## src/rtl/alu_pkg.sv

```systemverilog
// Shared opcodes, flag bit positions and FSM state type for the sequential ALU.
package alu_pkg;

    localparam logic [3:0] OP_NOT  = 4'h0;
    localparam logic [3:0] OP_AND  = 4'h1;
    localparam logic [3:0] OP_OR   = 4'h2;
    localparam logic [3:0] OP_XOR  = 4'h3;
    localparam logic [3:0] OP_SHL  = 4'h4;
    localparam logic [3:0] OP_SHR  = 4'h5;
    localparam logic [3:0] OP_ROL  = 4'h6;
    localparam logic [3:0] OP_ROR  = 4'h7;
    localparam logic [3:0] OP_INC  = 4'h8;
    localparam logic [3:0] OP_DEC  = 4'h9;
    localparam logic [3:0] OP_ADD  = 4'hA;
    localparam logic [3:0] OP_ADC  = 4'hB;
    localparam logic [3:0] OP_SUB  = 4'hC;
    localparam logic [3:0] OP_SBB  = 4'hD;
    localparam logic [3:0] OP_CMP  = 4'hE;
    localparam logic [3:0] OP_LDSR = 4'hF;

    localparam int unsigned FLG_Z = 0;
    localparam int unsigned FLG_C = 1;
    localparam int unsigned FLG_S = 2;
    localparam int unsigned FLG_V = 3;

    typedef enum logic [1:0] {
        StIdle,
        StShift,
        StDone
    } state_e;

    function automatic logic is_shift_op(input logic [3:0] op);
        return op[3:2] == 2'b01;
    endfunction

endpackage

```

## src/rtl/alu_addsub.sv

```systemverilog
// Shared adder/subtractor: sum = a + b + cin, or a - b - cin when sub is set.
module alu_addsub #(
    parameter int unsigned WIDTH = 20
) (
    input  logic [WIDTH-1:0] a,
    input  logic [WIDTH-1:0] b,
    input  logic             cin,
    input  logic             sub,
    output logic [WIDTH-1:0] sum,
    output logic             carry,
    output logic             overflow
);

    logic [WIDTH-1:0] bx;
    logic             cx;
    logic [WIDTH:0]   full;

    // a - b - cin == a + ~b + (1 - cin); carry out of that is the inverted borrow
    assign bx   = sub ? ~b : b;
    assign cx   = cin ^ sub;
    assign full = {1'b0, a} + {1'b0, bx} + {{WIDTH{1'b0}}, cx};

    assign sum      = full[WIDTH-1:0];
    assign carry    = full[WIDTH] ^ sub;
    assign overflow = (a[WIDTH-1] == bx[WIDTH-1]) && (sum[WIDTH-1] != a[WIDTH-1]);

endmodule

```

## src/rtl/seq_alu.sv

```systemverilog
// Multi-cycle ALU with valid/ready handshakes, bit-serial shifts/rotates and a
// persistent {V,S,C,Z} status register.
module seq_alu
    import alu_pkg::*;
#(
    parameter int unsigned WIDTH   = 20,
    parameter int unsigned SHAMT_W = 5
) (
    input  logic             clk,
    input  logic             rst,
    input  logic             in_valid,
    output logic             in_ready,
    input  logic [3:0]       op,
    input  logic [WIDTH-1:0] a,
    input  logic [WIDTH-1:0] b,
    output logic             out_valid,
    input  logic             out_ready,
    output logic [WIDTH-1:0] out_data,
    output logic [3:0]       flags
);

    state_e             state_q, state_d;
    logic [WIDTH-1:0]   work_q, work_d;
    logic [WIDTH-1:0]   out_data_q, out_data_d;
    logic [SHAMT_W-1:0] cnt_q, cnt_d;
    logic [3:0]         op_q, op_d;
    logic [3:0]         flags_q, flags_d;

    logic [WIDTH-1:0]   as_b, as_sum;
    logic               as_cin, as_sub, as_carry, as_ovf;

    logic [WIDTH-1:0]   imm_res;
    logic               imm_c, imm_v;
    logic [3:0]         imm_flags;

    logic [WIDTH-1:0]   step_res;
    logic               step_c;

    logic [SHAMT_W-1:0] shamt;

    assign shamt = b[SHAMT_W-1:0];

    alu_addsub #(
        .WIDTH(WIDTH)
    ) u_addsub (
        .a       (a),
        .b       (as_b),
        .cin     (as_cin),
        .sub     (as_sub),
        .sum     (as_sum),
        .carry   (as_carry),
        .overflow(as_ovf)
    );

    always_comb begin
        as_b   = b;
        as_cin = 1'b0;
        as_sub = 1'b0;
        case (op)
            OP_INC: begin
                as_b   = '0;
                as_cin = 1'b1;
            end
            OP_DEC: begin
                as_b   = WIDTH'(1);
                as_sub = 1'b1;
            end
            OP_ADC: as_cin = flags_q[FLG_C];
            OP_SUB, OP_CMP: as_sub = 1'b1;
            OP_SBB: begin
                as_sub = 1'b1;
                as_cin = flags_q[FLG_C];
            end
            default: ;
        endcase
    end

    // Single-cycle result, also covers shifts/rotates by zero (C preserved)
    always_comb begin
        imm_res = a;
        imm_c   = 1'b0;
        imm_v   = 1'b0;
        case (op)
            OP_NOT: imm_res = ~a;
            OP_AND: imm_res = a & b;
            OP_OR:  imm_res = a | b;
            OP_XOR: imm_res = a ^ b;
            OP_SHL, OP_SHR, OP_ROL, OP_ROR: begin
                imm_res = a;
                imm_c   = flags_q[FLG_C];
            end
            OP_INC, OP_DEC, OP_ADD, OP_ADC, OP_SUB, OP_SBB, OP_CMP: begin
                imm_res = as_sum;
                imm_c   = as_carry;
                imm_v   = as_ovf;
            end
            default: imm_res = a;
        endcase
        if (op == OP_LDSR) begin
            imm_flags = b[3:0];
        end else begin
            imm_flags = {imm_v, imm_res[WIDTH-1], imm_c, imm_res == '0};
        end
    end

    always_comb begin
        step_res = work_q << 1;
        step_c   = work_q[WIDTH-1];
        case (op_q)
            OP_SHR: begin
                step_res = work_q >> 1;
                step_c   = work_q[0];
            end
            OP_ROL: begin
                step_res = {work_q[WIDTH-2:0], work_q[WIDTH-1]};
                step_c   = work_q[WIDTH-1];
            end
            OP_ROR: begin
                step_res = {work_q[0], work_q[WIDTH-1:1]};
                step_c   = work_q[0];
            end
            default: ;
        endcase
    end

    always_comb begin
        state_d    = state_q;
        work_d     = work_q;
        cnt_d      = cnt_q;
        op_d       = op_q;
        out_data_d = out_data_q;
        flags_d    = flags_q;
        case (state_q)
            StIdle: begin
                if (in_valid) begin
                    if (is_shift_op(op) && shamt != '0) begin
                        work_d  = a;
                        cnt_d   = shamt;
                        op_d    = op;
                        state_d = StShift;
                    end else begin
                        out_data_d = imm_res;
                        flags_d    = imm_flags;
                        state_d    = StDone;
                    end
                end
            end
            StShift: begin
                work_d = step_res;
                cnt_d  = cnt_q - SHAMT_W'(1);
                if (cnt_q == SHAMT_W'(1)) begin
                    out_data_d = step_res;
                    flags_d    = {1'b0, step_res[WIDTH-1], step_c, step_res == '0};
                    state_d    = StDone;
                end
            end
            StDone: begin
                if (out_ready) begin
                    state_d = StIdle;
                end
            end
            default: state_d = StIdle;
        endcase
    end

    always_ff @(posedge clk or posedge rst) begin
        if (rst) begin
            state_q    <= StIdle;
            work_q     <= '0;
            cnt_q      <= '0;
            op_q       <= '0;
            out_data_q <= '0;
            flags_q    <= '0;
        end else begin
            state_q    <= state_d;
            work_q     <= work_d;
            cnt_q      <= cnt_d;
            op_q       <= op_d;
            out_data_q <= out_data_d;
            flags_q    <= flags_d;
        end
    end

    assign in_ready  = (state_q == StIdle);
    assign out_valid = (state_q == StDone);
    assign out_data  = out_data_q;
    assign flags     = flags_q;

endmodule

```

## config.mk

```make
export PLATFORM = ihp-sg13g2
export DESIGN_NAME = seq_alu
export DESIGN_NICKNAME = d
export VERILOG_FILES = /design/src/rtl/alu_pkg.sv /design/src/rtl/alu_addsub.sv /design/src/rtl/seq_alu.sv
export SDC_FILE = /design/constraint.sdc
export NUM_CORES = 1
export LEC_CHECK = 0
export ABC_AREA = 1
export BUFFER_PORTS_ARGS = -buffer_cell sg13g2_buf_1
export CORE_MARGIN = 35
export CORE_UTILIZATION = 45
export DETAILED_ROUTE_END_ITERATION = 8
export GPL_TIMING_DRIVEN = 0
export MAX_ROUTING_LAYER = Metal4
export PLACE_DENSITY = 0.7
export SKIP_CTS_REPAIR_TIMING = 1
export SLEW_MARGIN = 20
export SYNTH_ARGS = -nofsm -noshare
export SYNTH_HDL_FRONTEND = slang
export SYNTH_SLANG_ARGS = --single-unit
```

## constraint.sdc

```tcl
create_clock -name clk -period 3.9 [get_ports clk]
set_input_delay 0.195 -clock clk [delete_from_list [all_inputs] [get_ports clk]]
set_output_delay 0.195 -clock clk [all_outputs]
set_load 0.01 [all_outputs]
```

== Yosys cells after proc, flatten, opt, wreduce, memory -nomap -nowiden ==
Cells that the tools add are included.

* Word-level logic and storage cells: 94
* Bits in read-only memories: 0
* Bits in registers: 55
* Output and inout bits: 26
* Memories kept: 0
* Bits in latches: 0
* Memory bits (writable): 0

* Add/sub/neg operators: 3
* Magnitude comparators: 0
* Reductions and logical operators: 18
* Mux-type cells: 29
* Div/mod/pow operators: 0
* Equal/unequal tests: 30
* $mul: 0
* Bitwise gates (word level): 7
* Shifts and indexed selects: 0

{| class="wikitable"
|+ Operator list
! cell !! count
|-
| $mux W20 || 6
|-
| $pmux W20 S2 || 3
|-
| $pmux W20 S5 || 1
|-
| $pmux W20 S3 || 1
|-
| $logic_not A20 Y1 || 2
|-
| $not A20 Y20 || 2
|-
| $eq A4 B4 Y1 const B || 8
|-
| $eq A4 B3 Y1 const B || 7
|-
| $add A20 B20 Y21 || 1
|-
| $add A21 B1 Y21 || 1
|-
| $and A20 B20 Y20 || 1
|-
| $or A20 B20 Y20 || 1
|-
| $xor A20 B20 Y20 || 1
|-
| $mux W4 || 4
|-
| $mux W5 || 2
|-
| $pmux W5 S2 || 1
|-
| $reduce_and A3 Y1 || 3
|-
| $eq A4 B2 Y1 const B || 2
|-
| $mux W2 || 4
|-
| $pmux W4 S2 || 1
|-
| $reduce_or A4 Y1 || 2
|-
| $reduce_or A7 Y1 || 1
|-
| $ne A2 B2 Y1 const B || 3
|-
| $pmux W2 S3 || 1
|-
| other kinds (20) || 28
|}

== Longest topological paths before layout ==
Gate-level depths: netlist of run 1.

* Word-level depth: 13
* Gate-level depth with buffers: 36
* Depth with buffers taken out: 35

== By module ==
Synthesis of run 1 repeated with hierarchy kept, for this count alone.

* Cell total of the unflattened synthesis: 887
* Area total of the unflattened synthesis: 9975.3 um2

{| class="wikitable"
|+ Modules (own cells, without submodules)
! module !! instances !! cells each !! area each (um2)
|-
| seq_alu || 1 || 668 || 7968.6
|-
| alu_addsub || 1 || 219 || 2006.7
|}

== Worst setup path before layout of run 1 ==
Ideal clock, no wire load.

* Path type: input-to-reg
* Start point: input port op[2]
* End point: register out_data_q[19], in the netlist out_data[19]
* Buffers on the path: 2
* Setup time: 127 ps
* Stages: 34
* Arrival: 2495 ps
* Slack: 1278 ps
* Required time: 3773 ps
* Cells stage by stage: buf_8 -> nor2_2 -> nand2_2 -> buf_4 -> inv_4 -> nand2_2 -> nand3_1 -> nand2_2 -> o21ai_1 -> nand2_2 -> nand2_2 -> nand2_2 -> nand2_2 -> nand2_2 -> nand3_1 -> nand3_1 -> nand2_2 -> nand3_1 -> nand2_2 -> nand3_1 -> nand2_2 -> nand3_1 -> nand2_2 -> nand3_1 -> nand2_2 -> nand3_1 -> nand2_2 -> nand3_1 -> nand2_2 -> nand2_2 -> nand2_2 -> nand3_1 -> and2_1 -> o21ai_1

* Cells in the longest elaborated chain, start to end: 10
* Elaborated cells on any way between the ends: 30
* Those cells by class: add/sub: 2; eq/ne: 12; mux: 8; bitwise: 2; reduce/logical: 6

{| class="wikitable"
|+ Ends and longest elaborated chain
! item !! line !! source
|-
| from (decl) || seq_alu.sv:13 || <nowiki>input logic [3:0] op,</nowiki>
|-
| $eq A4 B4 Y1 || seq_alu.sv:59, seq_alu.sv:83 ||
|-
| $reduce_or A4 Y1 (no line) / $pmux W20 S2 (equally long branches) || -- ||
|-
| $mux W1 / $not A20 Y20 (equally long branches) || seq_alu.sv:59, alu_addsub.sv:19 ||
|-
| $mux W20 || alu_addsub.sv:19 || <nowiki>assign bx = sub ? ~b : b;</nowiki>
|-
| $add A20 B20 Y21 || alu_addsub.sv:21 || <nowiki>assign full = {1'b0, a} + {1'b0, bx} + {{WIDTH{1'b0}}, cx};</nowiki>
|-
| $add A21 B1 Y21 || alu_addsub.sv:21 ||
|-
| $pmux W20 S5 || seq_alu.sv:83 || <nowiki>case (op)</nowiki>
|-
| $mux W20 || seq_alu.sv:136 || <nowiki>if (is_shift_op(op) && shamt != '0) begin</nowiki>
|-
| $mux W20 || seq_alu.sv:135 || <nowiki>if (in_valid) begin</nowiki>
|-
| $pmux W20 S2 || seq_alu.sv:133 || <nowiki>case (state_q)</nowiki>
|-
| to (signal assigned) || seq_alu.sv:179 || <nowiki>out_data_q <= out_data_d;</nowiki>
|-
| to (decl) || seq_alu.sv:24 || <nowiki>logic [WIDTH-1:0] out_data_q, out_data_d;</nowiki>
|}

Parallel ways exist; a longest one is shown, timed or not. The select of a mux whose other input is x is not followed.
A chain may end at the register's enable or synchronous reset.

== Worst setup path after layout of run 1 ==
* Start point: input port op[1]
* End point: register flags_q[0], in the netlist flags[0]

* Cells in the longest elaborated chain, start to end: 12
* Elaborated cells on any way between the ends: 29
* Those cells by class: add/sub: 2; eq/ne: 11; mux: 9; bitwise: 2; reduce/logical: 5

{| class="wikitable"
|+ Ends and longest elaborated chain
! item !! line !! source
|-
| $eq A4 B4 Y1 || seq_alu.sv:59, seq_alu.sv:83 ||
|-
| $reduce_or A4 Y1 (no line) / $pmux W20 S2 (equally long branches) || -- ||
|-
| $mux W1 / $not A20 Y20 (equally long branches) || seq_alu.sv:59, alu_addsub.sv:19 ||
|-
| $mux W20 || alu_addsub.sv:19 ||
|-
| $add A20 B20 Y21 || alu_addsub.sv:21 ||
|-
| $add A21 B1 Y21 || alu_addsub.sv:21 ||
|-
| $pmux W20 S5 || seq_alu.sv:83 ||
|-
| $logic_not A20 Y1 || seq_alu.sv:102 || <nowiki>imm_flags = {imm_v, imm_res[WIDTH-1], imm_c, imm_res == '0};</nowiki>
|-
| $mux W4 * || seq_alu.sv:99 || <nowiki>if (op == OP_LDSR) begin</nowiki>
|-
| $mux W4 * || seq_alu.sv:136 ||
|-
| $mux W4 * || seq_alu.sv:135 ||
|-
| $pmux W4 S2 * || seq_alu.sv:133 ||
|-
| to (signal assigned) || seq_alu.sv:180 || <nowiki>flags_q <= flags_d;</nowiki>
|-
| to (decl) || seq_alu.sv:27 || <nowiki>logic [3:0] flags_q, flags_d;</nowiki>
|}

Mark *: on every way between the ends. The rest lies on a longest branch, timed or not. The select of a mux whose other input is x is not followed.

==> impl_results.md, run 1 <==
* Status: finished, final reports clean
* VDD IR-drop max at 6.417 mV
* Combinational power share at 0.407
* Max-fanout violation count at 0
* Most frequent cells in the layout: nand2_1 (175), buf_1 (152), inv_1 (82), o21ai_1 (81), nor2_1 (77)
* Core Rows at 36
* Hold Path Stages at 3
* Synthesized instance count at 801
* Tmin final at 3.166 ns
* Net count, final at 975
* Total grt overflow at 0
* Crit path largest cell delay at 0.21 ns
* Die area at 44700 um2
* Crit path to: flags[0]$_DFFE_PP0P_
* Tap Cells at 0
* Starting Density at 0.4687
* Sequential area share after synthesis at 0.2994
* Max Root-Sink Buffers at 2
* RSZ-0062 raised after global routing: no
* PD cells at 256.5 nW/um2
* Clk pwr share at 0.117
* Setup TNS at 0 ns
* Antenna Cells at 0
* Setup slack, reg-to-reg at 1.25 ns
* Dpl cells at 916
* CP arrival at 3.22 ns
* Synthesized area per cell at 11.24 um2
* Root Buffer: buf_8
* CP startpoint: op[1]
* CTS clk-pin slew, worst paths at 0.03 ns
* First-pass GRT wire length at 35.76 mm
* Slowest cell on the critical path: buf_1
* Via density at 5.976
* Post-route insts no fill at 926
* WL/cell at 25.22 um
* Reg2reg start: flags[1]$_DFFE_PP0P_
* Synth cell types at 26
* Htree depth at 3
* HPWL after DPL at 19.79 mm
* First-pass DRT Iterations at 5
* MaxCap Viol Count at 0
* Sequential share of power at 0.476
* Die H at 211.4 um
* WP data required at 3.95 ns
* Core area at 19200 um2
* Worst slew margin at 0.8541
* P_sw at 0.0008954 W
* Clock skew at 0.002872 ns
* Final Hold Vio Count at 0
* Largest net degree at the start of global routing at 9
* Inserted Clock Buffers at 9
* Clock Sinks at 55
* P_int at 0.001683 W
* Vias in the first global route at 5482
* # port buffers at 70
* End of the worst register-to-register path: flags[0]$_DFFE_PP0P_
* Worst Setup Start Kind: input pin
* Initial DRC Count at 280
* Post-synth net total at 849
* Initial antenna violation count at 0
* I/O pin count at 74
* P_leak at 599.0 nW
* Worst-Margin Slew at 0.3659 ns
* Final ANT Viol Nets at 0
* Final Util at 0.5235
* Switching part of the total power at 0.3472
* Vias at 5534
* P&R area growth vs syn at 11.69%
* Fmax achieved at 315.9 MHz
* DRC at 0
* Floorplan die width at 211.4 um
* Mapped cell area at 9001 um2
* Synthesis-stage register bit count at 55
* Setup violators final at 0
* Fraction of layout cells with a size suffix above 1 at 0.04320
* Most common cell type on the critical path: nand2_2
* Clk Latency, worst-skew pair at 0.18 ns
* Final period util at 0.8118
* Post-Route WL at 23.35 mm
* RePlAce Congestion at 0.6139
* Critical path class: in2reg
* CP Capture Type: flop
* Reg2Reg Depth at 28
* Ys Warns at 1
* Most common cell after layout, fill and taps aside: nand2_1
* Pins Over Slew Limit at 0
* Worst-path fanout max at 8
* HP Class: in2reg
* GRT Overall Usage at 0.09526
* CTS tree: built
-- flip-flops by register name, indices dropped and copies added (netlist names) --
| signal | count |
|---|---|
| cnt_q | 5 |
| flags | 4 |
| op_q | 4 |
| out_data | 20 |
| state_q | 2 |
| work_q | 20 |
-- power groups by stage --
| stage | logic, W | clock network [W] | registers, W |
|---|---|---|---|
| 2_1_floorplan | 0.000684 | 0 | 0.00123 |
| 4_1_cts | 0.00105 | 0.000306 | 0.00123 |
| 3_3_place_gp | 0.000991 | 0 | 0.00123 |
| 5_1_grt | 0.00119 | 0.000325 | 0.00125 |
| 6_report | 0.00105 | 0.000302 | 0.00123 |
| 3_5_place_dp | 0.00106 | 0 | 0.00123 |
-- critical path: cells and delay by family --
| family | cells | cell delay, ns |
|---|---|---|
| xor gates and xnor gates | 2 | 0.34 |
| AOI/OAI and AO/OA | 2 | 0.19 |
| buffers and inverters | 4 | 0.47 |
| and+or+nand+nor | 25 | 1.97 |
-- Yosys cell counts --
master | n | area share
nand2_1 | 175 | 0.14
inv_1 | 81 | 0.049
o21ai_1 | 81 | 0.082
nor2_1 | 77 | 0.062
nand3_1 | 67 | 0.068
a21oi_1 | 63 | 0.064
dfrbpq_1 | 55 | 0.30
buf_1 | 37 | 0.030
nand2b_1 | 27 | 0.027
a22oi_1 | 25 | 0.030
xor2_1 | 21 | 0.034
nand2_2 | 20 | 0.024
and2_1 | 12 | 0.012
nor2b_1 | 12 | 0.012
a21o_1 | 11 | 0.016
xnor2_1 | 10 | 0.016
nor3_1 | 6 | 0.0060
nand4_1 | 4 | 0.0048
nor4_1 | 4 | 0.0048
inv_2 | 3 | 0.0024
nor2_2 | 3 | 0.0036
a221oi_1 | 2 | 0.0032
buf_8 | 2 | 0.0052
a21oi_2 | 1 | 0.0016
buf_4 | 1 | 0.0016
inv_4 | 1 | 0.0012
-- through the flow --
step | worst slack, ns | hold WS [ns] | total power (W) | cell area [um2]
after global routing | 0.3404 | 0.2057 | 0.002764 | 10050
final | 0.7341 | 0.2066 | 0.002579 | 10050
after detailed placement | 0.5261 | 0.2801 | 0.002286 | 9836
after floorplan | 1.278 | 0.2688 | 0.001912 | 9001
after CTS | 0.7129 | 0.1955 | 0.002588 | 10050
after global placement | 0.8216 | 0.2765 | 0.002224 | 9509
-- cell type report --
cell class	instances	area (um2)
Inverter	85	473.6
Fill cell	1228	9150
Clock inverter	1	5.443
Multi-Input combinational cell	621	5503
Timing Repair Buffer	115	834.6
Sequential cell	55	2694
Buffer	40	330.2
Clock buffer	9	212.3
-- metal layers --
metal / global-route usage / routed length (um)
Metal2: 0.1651 / 11500
Metal5: - / 0
Metal4: 0.002883 / 1282
Metal3: 0.1132 / 10570
-- cell families (layout without fill, tap and decap cells) --
| kind of cell | count (synthesis) | in the layout | share of synthesized area |
|---|---|---|---|
| compound gates | 183 | 183 | 0.1956 |
| xor+xnor | 31 | 31 | 0.05000 |
| buf+inv | 125 | 250 | 0.08931 |
| flops | 55 | 55 | 0.2994 |
| simple gates | 407 | 407 | 0.3657 |
-- worst min-delay path by stage --
stage	startpoint	endpoint	slack (ns)
2_1_floorplan	op_q[3]$_DFFE_PP0P_	op_q[3]$_DFFE_PP0P_	0.27
3_3_place_gp	out_data[11]$_DFFE_PP0P_	out_data[11]$_DFFE_PP0P_	0.28
3_5_place_dp	out_data[10]$_DFFE_PP0P_	out_data[10]$_DFFE_PP0P_	0.28
4_1_cts	out_ready	state_q[1]$_DFFE_PP0P_	0.20
5_1_grt	out_ready	state_q[1]$_DFFE_PP0P_	0.21
6_report	out_ready	state_q[1]$_DFFE_PP0P_	0.21
Power figures use the tool's default switching activity.
==> run 2, diff against run 1 <==
==> constraint.sdc (replaced) <==
create_clock -name clk -period 3.15 [get_ports clk]
set_input_delay 0.1575 -clock clk [delete_from_list [all_inputs] [get_ports clk]]
set_output_delay 0.1575 -clock clk [all_outputs]
set_load 0.01 [all_outputs]
==> impl_results.md, run 2 (synthesis gave the netlist of run 1 again) <==
* Clk Latency, worst-skew pair at 0.18 ns
* DRC at 0
* Metal4 routed wirelength at 1.172 mm
* Final Util at 0.5304
* RePlAce Congestion at 0.6139
* Reg2reg start: flags[1]$_DFFE_PP0P_
* Most frequent cells in the layout: nand2_1 (175), buf_1 (159), inv_1 (82), o21ai_1 (81), nor2_1 (77)
* Worst-path fanout max at 4
* Htree depth at 3
* Reg2Reg Depth at 29
* Post-Route WL at 23.56 mm
* CTS clk-pin slew, worst paths at 0.03 ns
* Vias at 5578
* Worst Setup Start Kind: input pin
* Final instance area at 10190 um2
* Fraction of layout cells with a size suffix above 1 at 0.04904
* Setup slack, reg-to-reg at 0.53 ns
* HP Class: in2reg
* Critical path class: in2reg
* Metal2 wire length at 11.77 mm
* PD cells at 314.7 nW/um2
* Fmax achieved at 349.8 MHz
* VDD IR-drop max at 8.039 mV
* Final WS setup at 0.2915 ns
* Vias in the first global route at 5482
* Most common cell after layout, fill and taps aside: nand2_1
* Final ANT Viol Nets at 0
* Max Root-Sink Buffers at 2
* I/O pin count at 74
* WHS Endpoint: state_q[1]$_DFFE_PP0P_
* Hold Path Stages at 3
* Root Buffer: buf_8
* Core Rows at 36
* Worst slew margin at 0.8536
* # port buffers at 70
* Tap Cells at 0
* Dpl ws at -0.1864 ns
* Crit path largest cell delay at 0.14 ns
* Hold WS at 0.1698 ns
* Floorplan die width at 211.4 um
* Tmin final at 2.858 ns
* End of the worst register-to-register path: out_data[19]$_DFFE_PP0P_
* WP data required at 3.20 ns
* Setup TNS at 0 ns
* Inserted Clock Buffers at 9
* Status: finished, final reports clean
* WL/cell at 25.12 um
* HPWL after DPL at 19.79 mm
* Clock Sinks at 55
* Clock skew at 0.002600 ns
* Initial DRC Count at 319
* Die H at 211.4 um
* Largest net degree at the start of global routing at 9
* First-pass GRT wire length at 35.76 mm
* Net count, final at 987
* Worst-Margin Slew at 0.3670 ns
* Via density at 5.947
* GRT Overall Usage at 0.09526
* Most common cell type on the critical path: nand2_2
* Slowest cell on the critical path: o21ai_1
* Final period util at 0.9074
* CP Capture Type: flop
* Final Hold Vio Count at 0
* Pins Over Slew Limit at 0
* Core area at 19200 um2
* Antenna Cells at 0
* Die area at 44700 um2
* First-pass DRT Iterations at 5
* Hold path start: out_ready
* MaxCap Viol Count at 0
* Initial antenna violation count at 0
* CP arrival at 2.91 ns
* WL Metal3 at 10.62 mm
* P&R area growth vs syn at 13.16%
* Total grt overflow at 0
* Starting Density at 0.4687
* Placed Area at 9836 um2
* CTS tree: built
* P_leak at 593.4 nW
* Max-fanout violation count at 0
* Setup violators final at 0
run 2: changes by cell type in the layout (fill, tap and decap cells not counted), sizes merged:
cell	change
buf	+12
run 2: where the power goes:
group          switching (W)  internal (W)  total (W)
Sequential          0.000129       0.00139    0.00152
Combinational       0.000825      0.000488    0.00131
Clock               0.000161      0.000211   0.000372
Total                0.00111       0.00209    0.00321
run 2: worst max-delay path by stage:
stage / startpoint / endpoint / slack, ns / cells past startpoint
4_1_cts: op[1] / flags[0]$_DFFE_PP0P_ / 0.0004 / 33
2_1_floorplan: op[2] / out_data[19]$_DFFE_PP0P_ / 0.57 / 34
5_1_grt: op[1] / out_data[19]$_DFFE_PP0P_ / -0.008 / 36
3_3_place_gp: op[1] / flags[0]$_DFFE_PP0P_ / 0.11 / 32
6_report: op[1] / out_data[19]$_DFFE_PP0P_ / 0.29 / 36
3_5_place_dp: op[1] / flags[0]$_DFFE_PP0P_ / -0.19 / 33
run 2: final cells by class:
cell class / instances / area (um2)
clock buffers: 9 / 212.3
plain buffers: 40 / 330.2
fillers: 1220 / 9018
clock inverters: 1 / 5.443
multi-input cells: 621 / 5510
repair buffers: 127 / 959.8
inverters: 85 / 473.6
flip-flops and latches: 55 / 2694
run 2: metrics by stage:
step                std cells  total power (W)
global placement          871         0.002754
CTS                       926         0.003204
detailed placement        916         0.002830
global route              938         0.003433
floorplan                 801         0.002368
finish                    938         0.003206
run 2: critical path: cells and delay by family:
| kind | cells | cell delay (ns) |
|---|---|---|
| AOI/OAI and AO/OA | 3 | 0.30 |
| buffers and inverters | 5 | 0.37 |
| and+or+nand+nor | 28 | 2.07 |
run 2: layer usage:
metal / vias to the layer above / part of all wire / global-route usage
Metal5: - / 0 / -
Metal4: 0 / 0.050 / 0.002883
Metal3: 159 / 0.45 / 0.1132
Metal2: 2481 / 0.50 / 0.1651
Metal1: 2938 / - / -
==> run 3, diff against run 2 <==
--- a/config.mk
+++ b/config.mk
@@ -8,11 +8,11 @@
 export ABC_AREA = 1
 export BUFFER_PORTS_ARGS = -buffer_cell sg13g2_buf_1
 export CORE_MARGIN = 35
-export CORE_UTILIZATION = 45
+export CORE_UTILIZATION = 50
 export DETAILED_ROUTE_END_ITERATION = 8
 export GPL_TIMING_DRIVEN = 0
 export MAX_ROUTING_LAYER = Metal4
-export PLACE_DENSITY = 0.7
+export PLACE_DENSITY = 0.76
 export SKIP_CTS_REPAIR_TIMING = 1
 export SLEW_MARGIN = 20
 export SYNTH_ARGS = -nofsm -noshare
==> impl_results.md, run 3 (synthesis gave the netlist of run 1 again) <==
* Status: finished, final reports clean
* Initial antenna violation count at 0
* Core Rows at 34
* Max-fanout violation count at 0
* Largest net degree at the start of global routing at 9
* Initial DRC Count at 312
* Worst-path fanout max at 8
* Tap Cells at 0
* Fraction of layout cells with a size suffix above 1 at 0.04696
* Worst slew margin at 0.8658
* First-pass DRT Iterations at 5
* Vias at 5554
* Dpl ws at -0.1899 ns
* Clk Latency, worst-skew pair at 0.24 ns
* Tmin final at 2.940 ns
* DRC at 0
* Critical path class: in2reg
* CP Buf/Inv Count at 5
* RePlAce Congestion at 0.6150
* I/O pin count at 74
* P&R area growth vs syn at 11.99%
* First-pass GRT wire length at 35.34 mm
* PnR Total Power at 0.003087 W
* Inserted Clock Buffers at 9
* Post-Route WL at 23.42 mm
* Worst path top cell family by delay: simple AND/OR/NAND/NOR gates
* Final WS setup at 0.2103 ns
* Starting Density at 0.5230
* Pins Over Slew Limit at 0
* GRT Overall Usage at 0.1003
* Net count, final at 986
* CTS tree: built
* Crit path largest cell delay at 0.16 ns
* # port buffers at 70
* Max Root-Sink Buffers at 2
* Floorplan die width at 204.2 um
* Clock skew at 0.009420 ns
* Final ANT Viol Nets at 0
* CP Capture Type: flop
* Die H at 204.2 um
* Worst Setup Start Kind: input pin
* Total grt overflow at 0
* Final period util at 0.9332
* Setup TNS at 0 ns
* Final Util at 0.5857
* WP data required at 3.26 ns
* Die area at 41690 um2
* VDD IR-drop max at 14.36 mV
* PD cells at 306.3 nW/um2
* Worst-Margin Slew at 0.3364 ns
* Htree depth at 3
* Via density at 5.927
* P_leak at 475.9 nW
* CP arrival at 3.05 ns
* Most common cell type on the critical path: nand2_2
* HP Class: in2reg
* Vias in the first global route at 5473
* Setup violators final at 0
* Root Buffer: buf_4
* Slowest cell on the critical path: xnor2_1
* Clock Sinks at 55
* Core area at 17210 um2
* HPWL after DPL at 19.46 mm
* CTS clk-pin slew, worst paths at 0.05 ns
* Most common cell after layout, fill and taps aside: nand2_1
* Final Hold Vio Count at 0
* Antenna Cells at 0
* WL/cell at 24.99 um
* MaxCap Viol Count at 0
* Most frequent cells in the layout: nand2_1 (174), buf_1 (161), inv_1 (82), o21ai_1 (81), nor2_1 (77)
* Fmax achieved at 340.2 MHz
run 3: final cells by class:
| class | count | area, um2 |
|---|---|---|
| fill | 1050 | 7131 |
| sequential | 55 | 2694 |
| buffer | 40 | 330.2 |
| multi-input combinational | 621 | 5514 |
| timing repair buffer | 126 | 932.6 |
| clock inverter | 1 | 5.443 |
| inverter | 85 | 473.6 |
| clock buffer | 9 | 130.6 |
run 3: power by group:
part | internal (W) | switching [W]
clock | 0.000106 | 0.000146
combinational | 0.000486 | 0.000832
sequential | 0.00139 | 0.000128
total | 0.00198 | 0.00111
run 3: tightest hold or removal path: stages:
cell	delay, ns
buf_1	0.05
nand2b_1	0.06
nand2_1	0.04
run 3: through the flow:
stage               hold slack, ns  area [um2]  instances
floorplan                   0.2688        9001        801
global placement            0.2767        9509        871
detailed placement          0.2799        9836        916
CTS                        0.08452        9972        926
global route               0.09980       10080        937
finish                      0.1040       10080        937
run 3: path summary, 6_finish.rpt:
kind                                              start                 endpoint  slack (ns)  cells past startpoint
max in group asynchronous                           rst    work_q[4]$_DFFE_PP0P_        2.27                      5
worst min-delay path                          out_ready   state_q[1]$_DFFE_PP0P_        0.10                      3
min in group asynchronous                           rst   work_q[18]$_DFFE_PP0P_        0.33                      3
worst max register to register     flags[1]$_DFFE_PP0P_     flags[0]$_DFFE_PP0P_        0.47                     30
worst min register to register  out_data[2]$_DFFE_PP0P_  out_data[2]$_DFFE_PP0P_        0.29                      2
worst max-delay path                              op[3]     flags[0]$_DFFE_PP0P_        0.21                     34
run 3: per-layer routing:
metal / up-vias / track usage / wire length (um) / share of wire
Metal3: 159 / 0.1200 / 10780 / 0.46
Metal4: 0 / 0.003927 / 1167 / 0.050
Metal5: - / - / 0 / 0
Metal1: 2939 / - / - / -
Metal2: 2456 / 0.1719 / 11470 / 0.49
